<file path="src/rtl/softmax_pkg.sv">
// Shared constants, state encoding and output scaling for the softmax normaliser.
// SOFTMAX_ROUND_EN selects round-half-up scaling instead of truncation.
package softmax_pkg;

  localparam int MAX_LEN  = 64;
  localparam int DATA_W   = 18;
  localparam int RECIP_W  = 36;
  localparam int OUT_W    = 16;
  localparam int OUT_FRAC = 15;
  localparam int SHIFT    = RECIP_W - OUT_FRAC;
  localparam int IDX_W    = $clog2(MAX_LEN);
  localparam int CNT_W    = IDX_W + 1;
  localparam int PROD_W   = DATA_W + RECIP_W + 1;
  localparam int RES_W    = PROD_W - SHIFT;

  localparam logic [DATA_W-1:0] SUM_MAX = '1;
  localparam logic [RES_W-1:0]  RES_LIM = RES_W'((1 << OUT_W) - 1);
  localparam logic [PROD_W-1:0] HALF    = PROD_W'(1) << (SHIFT - 1);

  typedef enum logic [1:0] {
    S_LOAD,
    S_RECIP,
    S_NORM
  } state_e;

  function automatic logic [OUT_W-1:0] scale(
    input logic [DATA_W-1:0]  d,
    input logic [RECIP_W-1:0] r
  );
    logic [PROD_W-1:0] prod;
    logic [RES_W-1:0]  res;
    prod = PROD_W'(d) * PROD_W'(r);
`ifdef SOFTMAX_ROUND_EN
    prod = prod + HALF;
`endif
    res = prod[PROD_W-1:SHIFT];
    return (res > RES_LIM) ? '1 : res[OUT_W-1:0];
  endfunction

endpackage

</file>
<file path="src/rtl/softmax_row_buf.sv">
// One-row element store for the softmax normaliser.
// Single write port, asynchronous read port.
module softmax_row_buf
  import softmax_pkg::*;
(
  input  logic              clk,
  input  logic              we,
  input  logic [IDX_W-1:0]  waddr,
  input  logic [DATA_W-1:0] wdata,
  input  logic [IDX_W-1:0]  raddr,
  output logic [DATA_W-1:0] rdata
);

  logic [DATA_W-1:0] mem [MAX_LEN];

  always_ff @(posedge clk) begin
    if (we) mem[waddr] <= wdata;
  end

  assign rdata = mem[raddr];

endmodule

</file>
<file path="src/rtl/softmax_normalizer.sv">
// Softmax row normaliser: buffer row, sum, latch reciprocal, stream Q1.15.
// SOFTMAX_ROUND_EN selects rounding of the scaled output.
module softmax_normalizer
  import softmax_pkg::*;
(
  input  logic               i_clk,
  input  logic               i_rst,
  input  logic               i_in_valid,
  output logic               o_in_ready,
  input  logic [DATA_W-1:0]  i_in_data,
  input  logic               i_in_last,
  output logic [DATA_W-1:0]  o_sum,
  input  logic [RECIP_W-1:0] i_recip,
  output logic               o_out_valid,
  input  logic               i_out_ready,
  output logic [OUT_W-1:0]   o_out_data,
  output logic               o_out_last,
  output logic               o_sat
);

  state_e state, nxt;

  logic               row_start;
  logic [CNT_W-1:0]   wr_idx;
  logic [CNT_W-1:0]   rd_idx;
  logic [DATA_W-1:0]  sum;
  logic [RECIP_W-1:0] recip_q;
  logic [RECIP_W-1:0] recip_eff;
  logic [DATA_W-1:0]  rd_data;
  logic [IDX_W-1:0]   widx;
  logic [DATA_W:0]    acc;
  logic               in_fire;
  logic               row_end;
  logic               out_fire;
  logic               more;
  logic               load;

  assign in_fire  = i_in_valid & o_in_ready & (state == S_LOAD);
  assign widx     = row_start ? '0 : wr_idx[IDX_W-1:0];
  assign row_end  = in_fire &
                    (i_in_last | (widx == IDX_W'(MAX_LEN - 1)));
  assign acc      = {1'b0, row_start ? '0 : sum} + {1'b0, i_in_data};
  assign out_fire = o_out_valid & i_out_ready;
  assign more     = rd_idx < wr_idx;
  assign load     = ((state == S_RECIP) | (state == S_NORM)) &
                    (~o_out_valid | i_out_ready) & more;

  // First element is scaled in S_RECIP straight from the reciprocal input.
  assign recip_eff = (state != S_RECIP) ? recip_q :
                     (sum == '0) ? '0 : i_recip;

  assign o_sum = sum;

  softmax_row_buf u_buf (
    .clk   (i_clk),
    .we    (in_fire),
    .waddr (widx),
    .wdata (i_in_data),
    .raddr (rd_idx[IDX_W-1:0]),
    .rdata (rd_data)
  );

  always_ff @(posedge i_clk or posedge i_rst) begin
    if (i_rst) state <= S_LOAD;
    else       state <= nxt;
  end

  always_comb begin
    nxt = state;
    unique case (state)
      S_LOAD:  if (row_end) nxt = S_RECIP;
      S_RECIP: nxt = S_NORM;
      S_NORM:  if (out_fire & o_out_last) nxt = S_LOAD;
      default: nxt = S_LOAD;
    endcase
  end

  always_ff @(posedge i_clk or posedge i_rst) begin
    if (i_rst) begin
      o_in_ready  <= 1'b0;
      row_start   <= 1'b1;
      wr_idx      <= '0;
      rd_idx      <= '0;
      sum         <= '0;
      o_sat       <= 1'b0;
      recip_q     <= '0;
      o_out_valid <= 1'b0;
      o_out_data  <= '0;
      o_out_last  <= 1'b0;
    end else begin
      o_in_ready <= (nxt == S_LOAD);
      if (in_fire) begin
        row_start <= 1'b0;
        wr_idx    <= CNT_W'(widx) + CNT_W'(1);
        sum       <= acc[DATA_W] ? SUM_MAX : acc[DATA_W-1:0];
        o_sat     <= (~row_start & o_sat) | acc[DATA_W];
      end
      if (state == S_RECIP) recip_q <= recip_eff;
      if (state == S_LOAD) rd_idx <= '0;
      if (load) begin
        o_out_valid <= 1'b1;
        o_out_data  <= scale(rd_data, recip_eff);
        o_out_last  <= (rd_idx == wr_idx - CNT_W'(1));
        rd_idx      <= rd_idx + CNT_W'(1);
      end else if (out_fire) begin
        o_out_valid <= 1'b0;
      end
      if ((state == S_NORM) && (nxt == S_LOAD)) row_start <= 1'b1;
    end
  end

endmodule

</file>
<file path="config.mk">
export PLATFORM = asap7
export DESIGN_NAME = softmax_normalizer
export DESIGN_NICKNAME = d
export VERILOG_FILES = /design/src/rtl/softmax_pkg.sv /design/src/rtl/softmax_row_buf.sv /design/src/rtl/softmax_normalizer.sv
export SDC_FILE = /design/constraint.sdc
export NUM_CORES = 2
export LEC_CHECK = 0
export BUFFER_PORTS_ARGS = -buffer_cell BUFx2_ASAP7_75t_R
export CORE_UTILIZATION = 65
export CORNER = BC
export CTS_CLUSTER_DIAMETER = 10
export CTS_CLUSTER_SIZE = 25
export DETAILED_ROUTE_END_ITERATION = 8
export PLACE_DENSITY = 0.93
export SLEW_MARGIN = 20
export SYNTH_ARGS = -nofsm -noshare
export SYNTH_HDL_FRONTEND = slang
export SYNTH_SLANG_ARGS = --single-unit
</file>
<file path="constraint.sdc">
# times in ps, capacitances in fF
create_clock -name i_clk -period 2140 [get_ports i_clk]
set_clock_uncertainty 5 [all_clocks]
set_input_delay 214 -clock i_clk [delete_from_list [all_inputs] [get_ports i_clk]]
set_output_delay 214 -clock i_clk [all_outputs]
set_load 1 [all_outputs]
</file>
<file path="asap7_excerpts/config.mk">
# Excerpt of asap7/config.mk
# The design's config.mk overrides what is set with ?=.
export DONT_USE_CELLS          = *x1p*_ASAP7* *xp*_ASAP7*
export DONT_USE_CELLS          += SDF* ICG*
export MIN_ROUTING_LAYER       ?= M2
export MIN_CLK_ROUTING_LAYER   ?= M4
export MAX_ROUTING_LAYER       ?= M7
</file>
<file path="asap7_excerpts/tech.lef">
# Excerpt of asap7/lef/asap7_tech_1x_201209.lef
LAYER M2
  TYPE ROUTING ;
  DIRECTION HORIZONTAL ;
  WIDTH 0.018 ;
  PITCH 0.045 0.036 ;
END M2
LAYER M3
  TYPE ROUTING ;
  DIRECTION VERTICAL ;
  PITCH 0.036 ;
  WIDTH 0.018 ;
END M3
LAYER M4
  TYPE ROUTING ;
  DIRECTION HORIZONTAL ;
  PITCH 0.048 ;
  WIDTH 0.024 ;
END M4
LAYER M5
  TYPE ROUTING ;
  DIRECTION VERTICAL ;
  PITCH 0.048 ;
  WIDTH 0.024 ;
END M5
LAYER M6
  TYPE ROUTING ;
  DIRECTION HORIZONTAL ;
  PITCH 0.064 ;
  WIDTH 0.032 ;
END M6
LAYER M7
  TYPE ROUTING ;
  DIRECTION VERTICAL ;
  PITCH 0.064 ;
  WIDTH 0.032 ;
  TYPE ROUTING ;
  DIRECTION VERTICAL ;
END M7
# Excerpt of asap7/lef/asap7sc7p5t_28_R_1x_220121a.lef
SITE asap7sc7p5t
  CLASS CORE ;
  SIZE 0.054 BY 0.270 ;
END asap7sc7p5t
</file>
<file path="asap7_excerpts/setRC.tcl">
# Excerpt of asap7/setRC.tcl
# Resistance in kohm and capacitance in fF, per um of wire. Final timing uses extracted values instead.
set_layer_rc -layer M2 -resistance 4.62311E-02 -capacitance 1.84542E-01
set_layer_rc -layer M3 -resistance 3.63251E-02 -capacitance 1.53955E-01
set_layer_rc -layer M4 -resistance 2.03083E-02 -capacitance 1.89434E-01
set_layer_rc -layer M5 -resistance 1.93005E-02 -capacitance 1.71593E-01
set_layer_rc -layer M6 -resistance 1.18619E-02 -capacitance 1.76146E-01
set_layer_rc -layer M7 -resistance 1.25311E-02 -capacitance 1.47030E-01
set_wire_rc -signal -resistance 3.23151E-02 -capacitance 1.73323E-01
set_wire_rc -clock -resistance 5.13971E-02 -capacitance 1.44549E-01
</file>
<file path="asap7_excerpts/cells.lib">
/* An excerpt, not the whole library; the values are those that the flow read. Cells: for some kinds
   of gate, the type with the most instances after synthesis. Some cells of the worst setup path
   after synthesis are included. Delay tables are given for some arcs of that path, cut to the rows
   and columns near its slews and loads. Where several tables fit an arc's edges, the slowest sets
   its delay; tables that set no delay on this path are left out. Further tables are examples, with
   their first few index points only. Units and nominal conditions, the same in each file, are given
   once. Everything else is left out. */
/* asap7/lib/NLDM/asap7sc7p5t_AO_RVT_FF_nldm_211120.lib.gz */
library (asap7sc7p5t_AO_RVT_FF_nldm_211120) {
  delay_model : table_lookup;
  capacitive_load_unit (1,ff);
  leakage_power_unit : "1pW";
  time_unit : "1ps";
  voltage_unit : "1V";
  nom_temperature : 0;
  nom_voltage : 0.77;
  operating_conditions (PVT_0P77V_0C) {
    process : 1;
    temperature : 0;
    voltage : 0.77;
  }
  lu_table_template (delay_template_7x7_x1) {
    variable_1 : input_net_transition;
    variable_2 : total_output_net_capacitance;
  }
  cell (AO21x1_ASAP7_75t_R) {
    area : 0.08748;
    leakage_power () {
      value : 82.0151;
    }
    pin (Y) {
      direction : output;
      function : "(A1 * A2) + (B)";
    }
    pin (A1) {
      direction : input;
      capacitance : 0.620008;
    }
    pin (A2) {
      direction : input;
      capacitance : 0.634173;
    }
    pin (B) {
      direction : input;
      capacitance : 0.634463;
    }
  }
  cell (AOI22x1_ASAP7_75t_R) {
    area : 0.1458;
    pin (Y) {
      direction : output;
      function : "(!A1 * !B1) + (!A1 * !B2) + (!A2 * !B1) + (!A2 * !B2)";
      timing () {
        related_pin : "B1";
        timing_sense : negative_unate;
        timing_type : combinational;
        when : "(!A1 * !A2 * B2)";
        cell_fall (delay_template_7x7_x1) {
          index_1 ("10, 20, 40");
          index_2 ("0.72, 1.44");
          values ( \
            "8.21769, 9.72597", \
            "9.67761, 11.4038", \
            "11.8297, 13.8051" \
          );
        }
      }
    }
    pin (A1) {
      direction : input;
      capacitance : 1.19891;
    }
    pin (A2) {
      direction : input;
      capacitance : 1.33496;
    }
    pin (B1) {
      direction : input;
      capacitance : 1.10319;
    }
    pin (B2) {
      direction : input;
      capacitance : 1.24856;
    }
  }
}
/* asap7/lib/NLDM/asap7sc7p5t_INVBUF_RVT_FF_nldm_220122.lib.gz */
library (asap7sc7p5t_INVBUF_RVT_FF_nldm_211120) {
  lu_table_template (delay_template_7x7_x1) {
    variable_1 : input_net_transition;
    variable_2 : total_output_net_capacitance;
  }
  cell (BUFx2_ASAP7_75t_R) {
    area : 0.0729;
    pin (Y) {
      direction : output;
      function : "A";
      timing () {
        related_pin : "A";
        timing_sense : positive_unate;
        timing_type : combinational;
        cell_rise (delay_template_7x7_x1) {
          index_1 ("10, 20, 40");
          index_2 ("2.88, 5.76, 11.52");
          values ( \
            "16.6819, 20.7855, 28.5441", \
            "19.4002, 23.4934, 31.2509", \
            "23.184, 27.2907, 35.1222" \
          );
        }
      }
    }
    pin (A) {
      direction : input;
      capacitance : 0.577042;
    }
  }
  cell (INVx1_ASAP7_75t_R) {
    area : 0.04374;
    leakage_power () {
      value : 32.6162;
    }
    pin (Y) {
      direction : output;
      function : "!A";
    }
    pin (A) {
      direction : input;
      capacitance : 0.683716;
    }
  }
}
/* asap7/lib/NLDM/asap7sc7p5t_SIMPLE_RVT_FF_nldm_211120.lib.gz */
library (asap7sc7p5t_SIMPLE_RVT_FF_nldm_250407) {
  lu_table_template (delay_template_7x7) {
    variable_1 : input_net_transition;
    variable_2 : total_output_net_capacitance;
  }
  cell (AND2x2_ASAP7_75t_R) {
    area : 0.08748;
    pin (Y) {
      direction : output;
      function : "(A * B)";
      timing () {
        related_pin : "B";
        timing_sense : positive_unate;
        timing_type : combinational;
        cell_fall (delay_template_7x7) {
          index_1 ("10, 20");
          index_2 ("1.44, 2.88");
          values ( \
            "15.5715, 17.8149", \
            "18.7696, 20.9977" \
          );
        }
      }
    }
    pin (A) {
      direction : input;
      capacitance : 0.565527;
    }
    pin (B) {
      direction : input;
      capacitance : 0.577011;
    }
  }
  cell (OR4x1_ASAP7_75t_R) {
    area : 0.10206;
    pin (Y) {
      direction : output;
      function : "(A) + (B) + (C) + (D)";
      timing () {
        related_pin : "B";
        timing_sense : positive_unate;
        timing_type : combinational;
        cell_fall (delay_template_7x7) {
          index_1 ("10, 20");
          index_2 ("2.88, 5.76, 11.52");
          values ( \
            "32.2623, 40.1823, 54.3012", \
            "34.3977, 42.3257, 56.4516" \
          );
        }
      }
    }
    pin (A) {
      direction : input;
      capacitance : 0.65693;
    }
    pin (B) {
      direction : input;
      capacitance : 0.613645;
    }
    pin (C) {
      direction : input;
      capacitance : 0.612334;
    }
    pin (D) {
      direction : input;
      capacitance : 0.630443;
    }
  }
}
/* asap7/lib/NLDM/asap7sc7p5t_SEQ_RVT_FF_nldm_220123.lib */
library (asap7sc7p5t_SEQ_RVT_FF_nldm_220123) {
  lu_table_template (delay_template_7x7) {
    variable_1 : input_net_transition;
    variable_2 : total_output_net_capacitance;
  }
  power_lut_template (passive_power_template_7x1) {
    variable_1 : input_transition_time;
  }
  cell (DFFASRHQNx1_ASAP7_75t_R) {
    area : 0.37908;
    pin (QN) {
      direction : output;
      function : "IQN";
      timing () {
        related_pin : "CLK";
        timing_sense : non_unate;
        timing_type : rising_edge;
        cell_rise (delay_template_7x7) {
          index_1 ("5, 10");
          index_2 ("0.72, 1.44");
          values ( \
            "36.9439, 40.4758", \
            "38.459, 42.001" \
          );
        }
      }
    }
    pin (CLK) {
      direction : input;
      capacitance : 0.503152;
    }
    pin (D) {
      direction : input;
      capacitance : 0.623429;
    }
    pin (RESETN) {
      direction : input;
      capacitance : 0.802909;
    }
    pin (SETN) {
      direction : input;
      capacitance : 1.16446;
    }
    ff (IQN,IQNN) {
      clear : "!SETN";
      clocked_on : "CLK";
      next_state : "!D";
      preset : "!RESETN";
    }
  }
  cell (DFFHQNx1_ASAP7_75t_R) {
    area : 0.2916;
    leakage_power () {
      value : 150.698;
    }
    pin (QN) {
      direction : output;
      function : "IQN";
    }
    pin (CLK) {
      direction : input;
      capacitance : 0.52201;
      internal_power () {
        when : "(!D * !QN)";
        fall_power (passive_power_template_7x1) {
          index_1 ("5, 10, 20");
          values ( \
            "0.729938, 0.724046, 0.718802" \
          );
        }
      }
    }
    pin (D) {
      direction : input;
      capacitance : 0.62135;
    }
    ff (IQN,IQNN) {
      clocked_on : "CLK";
      next_state : "!D";
    }
  }
}
</file>
After elaboration in Yosys (flattened, before gate mapping)
Memory sizes are Yosys's and may differ from the RTL's.
Cells that the tools add are included.

operators by class
  $mul = 1
  mux-type cells = 17
  reductions and logical operators = 7
  bitwise gates (word level) = 14
  add/subtract/negate cells = 4
  equal/unequal tests = 5
  magnitude comparators = 2

operator list
  operator              count
  $mux 36               2
  $mul 18x36->54        1
  $mux 18               2
  $gt 33x16->1 const B  1
  $add 18x18->19        1
  $logic_not 18->1      1
  $mux 16               1
  $mux 7                2
  $and 1x1->1           8
  $add 6x1->7 const B   1
  $add 7x1->7 const B   1
  $eq 7x7->1            1
  $lt 7x7->1            1
  $sub 7x1->7 const B   1
  $eq 6x6->1 const B    1
  $mux 1                6
  $mux 6                1
  $pmux 2 s3            1
  $reduce_bool 2->1     3
  $logic_not 2->1       2
  $mux 2                2
  $or 1x1->1            4
  $eq 2x1->1 const B    1
  $eq 2x2->1 const B    1
  3 further kinds       4

storage, ports and cells
  memories kept = 1
  register bits = 91
  input port bits = 59
  logic and storage cells = 62
  RAM bits = 1152

memory list
  name       words  bits a word  rd ports  clocked after memory_dff  write ports  line                   text
  u_buf.mem  64     18           1         0                         1            softmax_row_buf.sv:14  logic [DATA_W-1:0] mem [MAX_LEN];

Longest topological paths before layout
  depth after elaboration = 9
  depth in mapped cells = 48
  gate-level depth less buffers = 37

By module
Synthesis repeated with hierarchy kept, for this count alone.

second synthesis, totals
  cells, all modules = 9428
  area, all modules = 1127.676 sq um

modules (own cells, without submodules)
  module              sequential area each (sq um)  area an instance (sq um)  cells an instance  times used
  softmax_row_buf     335.923                       757.664                   5990               1
  softmax_normalizer  34.496                        370.011                   3438               1

Least setup slack after synthesis
No wires, ideal clock.

  path type = flip-flop to flip-flop
  start point = register rd_idx[0]
  end point = register o_out_data[0]
  path buffers = 13
  setup time = 7.6 ps
  cell stages (with the launch flop) = 46
  arrival time = 1102.2 ps
  slack = 1025.1 ps
  data required time = 2127.4 ps
  cells stage by stage = DFFASRHQNx1 BUFx6f BUFx2 BUFx2 BUFx2 BUFx2 BUFx2 BUFx2 BUFx2 BUFx2 BUFx2 NAND2x1 OA211x2 OR3x1 AND3x1 AO21x1 OA211x2 AO21x1 (+10 left out) FAx1 INVx1 FAx1 XOR2x2 NAND2x1 OR2x2 OR2x2 NOR2x1 AND2x2 OA211x2 OR4x1 AO31x2 XNOR2x2 AND5x1 AND5x1 AND5x2 BUFx6f AOI22x1

between the ends
  cells in the longest elaborated chain, start to end = 4
  elaborated cells between the ends (all ways) = 6
  those cells by class = 1 x mul; 2 x order compare; 1 x mux; 1 x bitwise; 1 x memory

ends and longest elaborated chain
  item                    line                       text
  from (decl)             softmax_normalizer.sv:25   logic [CNT_W-1:0] rd_idx;
  from (signal assigned)  softmax_normalizer.sv:104  rd_idx <= rd_idx + CNT_W'(1);
  $mem_v2 64x18           -
  $mul 18x36->54          softmax_pkg.sv:32          prod = PROD_W'(d) * PROD_W'(r);
  $gt 33x16->1            softmax_pkg.sv:37          return (res > RES_LIM) ? '1 : res[OUT_W-1:0];
  $mux 16                 softmax_pkg.sv:37
  to (signal assigned)    softmax_normalizer.sv:102  o_out_data <= scale(rd_data, recip_eff);
  to (decl)               softmax_normalizer.sv:16   output logic [OUT_W-1:0] o_out_data,

Parallel ways exist; a longest one is shown, timed or not.
A chain may end at the register's enable or synchronous reset.

Final worst setup path
  start point = register rd_idx[0]
  end point = register o_out_data[5]

The elaborated chain is that of the path after synthesis.

Cells and area after synthesis, for the excerpt's cell types
cells by type
  library cell                   count  area (sq um)
  AO21x1                         1364   119.323
  INVx1                          1334   58.349
  DFFHQNx1                       1152   335.923
  BUFx2                          790    57.591
  AND2x2                         761    66.572
  DFFASRHQNx1                    91     34.496
  AOI22x1                        36     5.249
  OR4x1                          12     1.225
  types not in the excerpt (40)  4120   470.759
  total                          9660   1149.487

Slew, load and delay along the worst setup path after synthesis
No wires, ideal clock.

start of the path
  path type = flip-flop to flip-flop
  launch clock arrival = 0.0 ps

arc by arc
  library cell    pins     edges       input transition (ps)  output load (fF)  arc delay (ps)
  DFFASRHQNx1     CLK->QN  rise->rise  0.0                    1.33              38.4
  BUFx6f          A->Y     rise->rise  17.7                   6.41              16.7
  BUFx2           A->Y     rise->rise  10.0                   6.72              22.1
  BUFx2           A->Y     rise->rise  22.8                   6.77              25.4
  BUFx2           A->Y     rise->rise  23.2                   7.71              26.7
  BUFx2           A->Y     rise->rise  25.9                   6.16              25.2
  BUFx2           A->Y     rise->rise  21.5                   9.28              28.5
  BUFx2           A->Y     rise->rise  30.5                   8.25              28.8
  BUFx2           A->Y     rise->rise  27.6                   6.44              25.9
  BUFx2           A->Y     rise->rise  22.3                   5.33              23.3
  BUFx2           A->Y     rise->rise  19.0                   8.62              27.1
  NAND2x1         B->Y     rise->fall  28.5                   0.44              7.1
  (+23 left out)  -        -           -                      -                 -
  OR2x2           B->Y     rise->rise  7.5                    2.39              15.8
  NOR2x1          B->Y     rise->fall  10.6                   1.21              8.6
  AND2x2          B->Y     fall->fall  12.4                   0.44              14.8
  OA211x2         C->Y     fall->fall  4.9                    2.62              29.5
  OR4x1           B->Y     fall->fall  14.3                   2.94              33.3
  AO31x2          A1->Y    fall->fall  21.0                   0.92              15.4
  XNOR2x2         B->Y     fall->rise  5.7                    0.56              19.1
  AND5x1          E->Y     rise->rise  6.4                    0.52              29.0
  AND5x1          D->Y     rise->rise  11.2                   1.04              30.8
  AND5x2          B->Y     rise->rise  14.1                   7.95              37.6
  BUFx6f          A->Y     rise->rise  31.0                   11.02             21.7
  AOI22x1         B1->Y    rise->fall  15.0                   0.62              8.7

end of the path
  arrival time = 1102.2 ps
  data required time = 2127.4 ps
  slack = 1025.1 ps

==> reports/summary.txt <==
Status: finished with violations
Failing checks: slew limit
Rel. slew slack: -11.33%
Reg2Reg Launch Point: rd_idx[0]$_DFFE_PP0P_
Syn Area/Cell: 0.1190 um2
HPWL Detailed: 17280 um
Vias in the first global route: 75.91k
Pint: 1.547 mW
CP Class: flip-flop to flip-flop
Post-Place Cells: 9507
Buf+Inv Stages, Crit Path: 10
DP Area: 0.001121 mm2
CP max FO: 127
Post-CTS Setup Bufs: 0
Maxcap violations: 0
Compound-gate portion of the synthesized area: 20.73%
Clock Sinks: 1243
Arrival @ worst endpoint: 1424 ps
Final Total Pwr: 2.625 mW
Worst Reg-to-Reg Cells: 37
Proportion of power drawn by the clock network: 22.3%
RSZ-0062 raised after global routing: false
Switching pwr: 1.078 mW
Nets@finish: 9799
GR Util M2: 35.43%
Main combinational cell family by area after synthesis: simple AND/OR/NAND/NOR gates
DR pass1 iterations: 6
Yosys reg bits: 1243
Synthesized cell area: 0.001149 mm2
Tmin final: 1352 ps
Largest net degree at the start of global routing: 132
Count of final setup violators: 0
Die X: 44.05 um
Global route hottest layer: M2
RePlAce Congestion: 0.6173
TritonCTS clock tree: done
Main synth FF type: DFFHQNx1
M3 Use GR: 35.09%
Starting Density: 65.38%
CORE AREA: 0.001758 mm2
Gate power share: 44.1%
Max Slew Vio Count: 45
Global route total overflow: 0
I/O pin cnt: 97
Max VDD drop: 2.890 mV
Worst Hold Class: flip-flop to flip-flop
Slowest CP cell: NAND2x1
Post_cts resized: 0
Routed vias/inst: 8.513
Fillcell total: 7519
Ys Warns: 1
Cells after Synth: 9660
CTS hold repair buffers: 0
FF-to-FF End: o_out_data[5]$_DFFE_PP0P_
Critical path endpoint category: flip-flop
Clock-pin slew on the worst setup and hold paths: 20 ps
Diode count: 0
Routed Antenna Nets: 0
Power per cell area: 2284 mW/mm2
Drt wl/cell: 2.795 um
CTS root buf: BUFx8
Distinct cells, synth: 48
Port Buffers: 96
First-pass GRT wire length: 40830 um
Register area share after synthesis: 32.22%
Worst Path Required: 2213 ps
Die ar.: 0.001941 mm2
Flop pwr share: 33.6%
Max stage delay on crit path: 98 ps
Initial DRC count: 2424
Switch share: 41.06%
TritonCTS Buffers: 60
Drc violations: 0
CTS H-Tree Depth: 2
Clock Latency Late Sink: 97 ps
M2 wire length: 7272 um
Delay-heaviest family, CP: simple AND/OR/NAND/NOR gates
Hold_ws: 31.06 ps
P_leak: 819.8 nW
Hold depth: 1
Total wire length: 26860 um
Adder-cell share of the synthesized area: 10.36%
Fmax: 0.7398 GHz
Final Cycle Share: 63.16%
Vias: 81.81k
Xor and xnor area share after synthesis: 2.386%
Wire length on M3: 13700 um
Final hold violations: 0
Area share of and/or/nand/nor cells after synthesis: 24.03%
Global Route M4 Usage: 4.468%
Most used cell, CP: FAx1
FFs w/ async S/R, synth: 7.321%
Share of layout cells above drive strength 1: 22.57%
All-layer global routing usage: 16.20%
Flop2flop setup slack: 788 ps
M4 WL: 4857 um
Setup crit start kind: flip-flop
Tightest Pin Transition: 356.3 ps
Final cell count without fillers: 9610
Final instance area: 0.001149 mm2
Min-Delay Endpoint: u_buf.mem[29][8]$_DFFE_PP_
Setup TNS: 0 ps
Clock Tree Buf Depth: 3
Hold Crit Start: u_buf.mem[29][8]$_DFFE_PP_
Num rows: 155
Die Y: 44.05 um
P&R area growth vs syn: -0.01105%
-- layout by cell type (no fill, tap or decap), types with 64 or more instances in the layout --
| cell | instances |
|---|---|
| AO21x1 | 1364 |
| INVx1 | 1331 |
| DFFHQNx1 | 1152 |
| NOR2x1 | 915 |
| AND2x2 | 761 |
| NAND2x1 | 707 |
| FAx1 | 535 |
| OA211x2 | 391 |
| AND3x1 | 362 |
| OA21x2 | 292 |
| OR3x1 | 244 |
| BUFx2 | 104 |
| XNOR2x2 | 99 |
| AO22x1 | 97 |
| DFFASRHQNx1 | 91 |
| TIEHIx1 | 91 |
| MAJx2 | 75 |
| XOR2x2 | 72 |
| BUFx3 | 65 |
| OR2x2 | 64 |
-- cells in the mapped netlist, drive strengths merged (12+ instances only) --
master / n / area share [%]
AND3: 362 / 2.8
BUF: 808 / 5.2
INV: 1338 / 5.1
NOR3: 24 / 0.33
OAI21: 60 / 0.61
DFFHQN: 1152 / 29
AND2: 761 / 5.8
DFFASRHQN: 91 / 3.0
OR3: 244 / 1.9
OA21: 292 / 2.6
AO21: 1364 / 10
AO221: 21 / 0.27
AO22: 97 / 1.1
OA211: 391 / 4.0
AOI22: 36 / 0.46
FA: 535 / 9.5
MAJ: 75 / 0.86
NAND2: 707 / 5.4
OR4: 12 / 0.11
OR2: 64 / 0.49
AOI21: 41 / 0.42
XNOR2: 99 / 1.4
NOR2: 916 / 7.0
AND4: 22 / 0.20
XOR2: 72 / 1.0
-- worst reg2reg max path: cells and delay by family, from the launching register on --
| family | cells | stage delay (ps) |
|---|---|---|
| AOI/OAI and AO/OA | 5 | 115 |
| xor gates and xnor gates | 2 | 58 |
| adders and majority gates | 6 | 267 |
| buffers and inverters | 10 | 388 |
| DFF | 1 | 54 |
| and+or+nand+nor | 14 | 452 |
-- layout make-up --
type	instances	area, um2	area share, %
multi-input cells	6270	661.0	57.51
flip-flops and latches	1243	370.4	32.23
clock buffers	68	19.10	1.662
inverters	1338	58.70	5.107
clock inverters	11	4.330	0.3768
well taps	388	11.31	0.9844
tie cells	91	3.980	0.3463
repair buffers	201	20.50	1.784
-- routing by layer --
| layer | share of wire [%] | vias up |
|---|---|---|
| M1 | - | 28630 |
| M7 | 0 | - |
| M3 | 51 | 8115 |
| M6 | 0.071 | 0 |
| M4 | 18 | 878 |
| M2 | 27 | 44160 |
| M5 | 3.8 | 24 |
-- power groups by stage --
stage	Combinational [mW]	Sequential, mW	Clock, mW
6_report	1.16	0.882	0.586
5_1_grt	1.18	0.882	0.606
4_1_cts	1.12	0.884	0.581
3_5_place_dp	1.12	0.915	0
3_3_place_gp	1.11	0.914	0
2_1_floorplan	0.993	0.911	0
-- sequential cells by signal (all words and copies together), names as in the netlist --
name / cells
u_buf.mem: 1152
recip_q: 36
o_sum: 18
o_out_data: 16
rd_idx: 7
wr_idx: 7
state: 2
o_in_ready: 1
o_out_last: 1
o_out_valid: 1
o_sat: 1
row_start: 1
-- kinds of logic after synthesis --
kind of cell,after synthesis
buffers and inverters,2146
other,1
AOI/OAI and AO/OA,2366
and+or+nand+nor,3123
xor gates and xnor gates,171
adders and majority gates,610
DFF,1243
-- metrics by stage --
| stage | setup WS, ps | utilization (%) |
|---|---|---|
| 2_1_floorplan | 1025 | - |
| 3_3_place_gp | 867.2 | 63.69 |
| 3_5_place_dp | 852.1 | 63.74 |
| 4_1_cts | 837.8 | 65.08 |
| 5_1_grt | 762.3 | 65.37 |
| 6_report | 788.3 | 65.37 |
-- how the worst max path moves through the flow --
stage / depth (start not counted) / endpoint / start / slack [ps]
3_5_place_dp: 35 / o_out_data[4]$_DFFE_PP0P_ / rd_idx[0]$_DFFE_PP0P_ / 852
3_3_place_gp: 35 / o_out_data[3]$_DFFE_PP0P_ / rd_idx[0]$_DFFE_PP0P_ / 867
6_report: 37 / o_out_data[5]$_DFFE_PP0P_ / rd_idx[0]$_DFFE_PP0P_ / 788
5_1_grt: 37 / o_out_data[9]$_DFFE_PP0P_ / rd_idx[0]$_DFFE_PP0P_ / 762
2_1_floorplan: 45 / o_out_data[0]$_DFFE_PP0P_ / rd_idx[0]$_DFFE_PP0P_ / 1025
4_1_cts: 35 / o_out_data[9]$_DFFE_PP0P_ / rd_idx[0]$_DFFE_PP0P_ / 838
No activity file was read; power rests on OpenSTA's default activity.
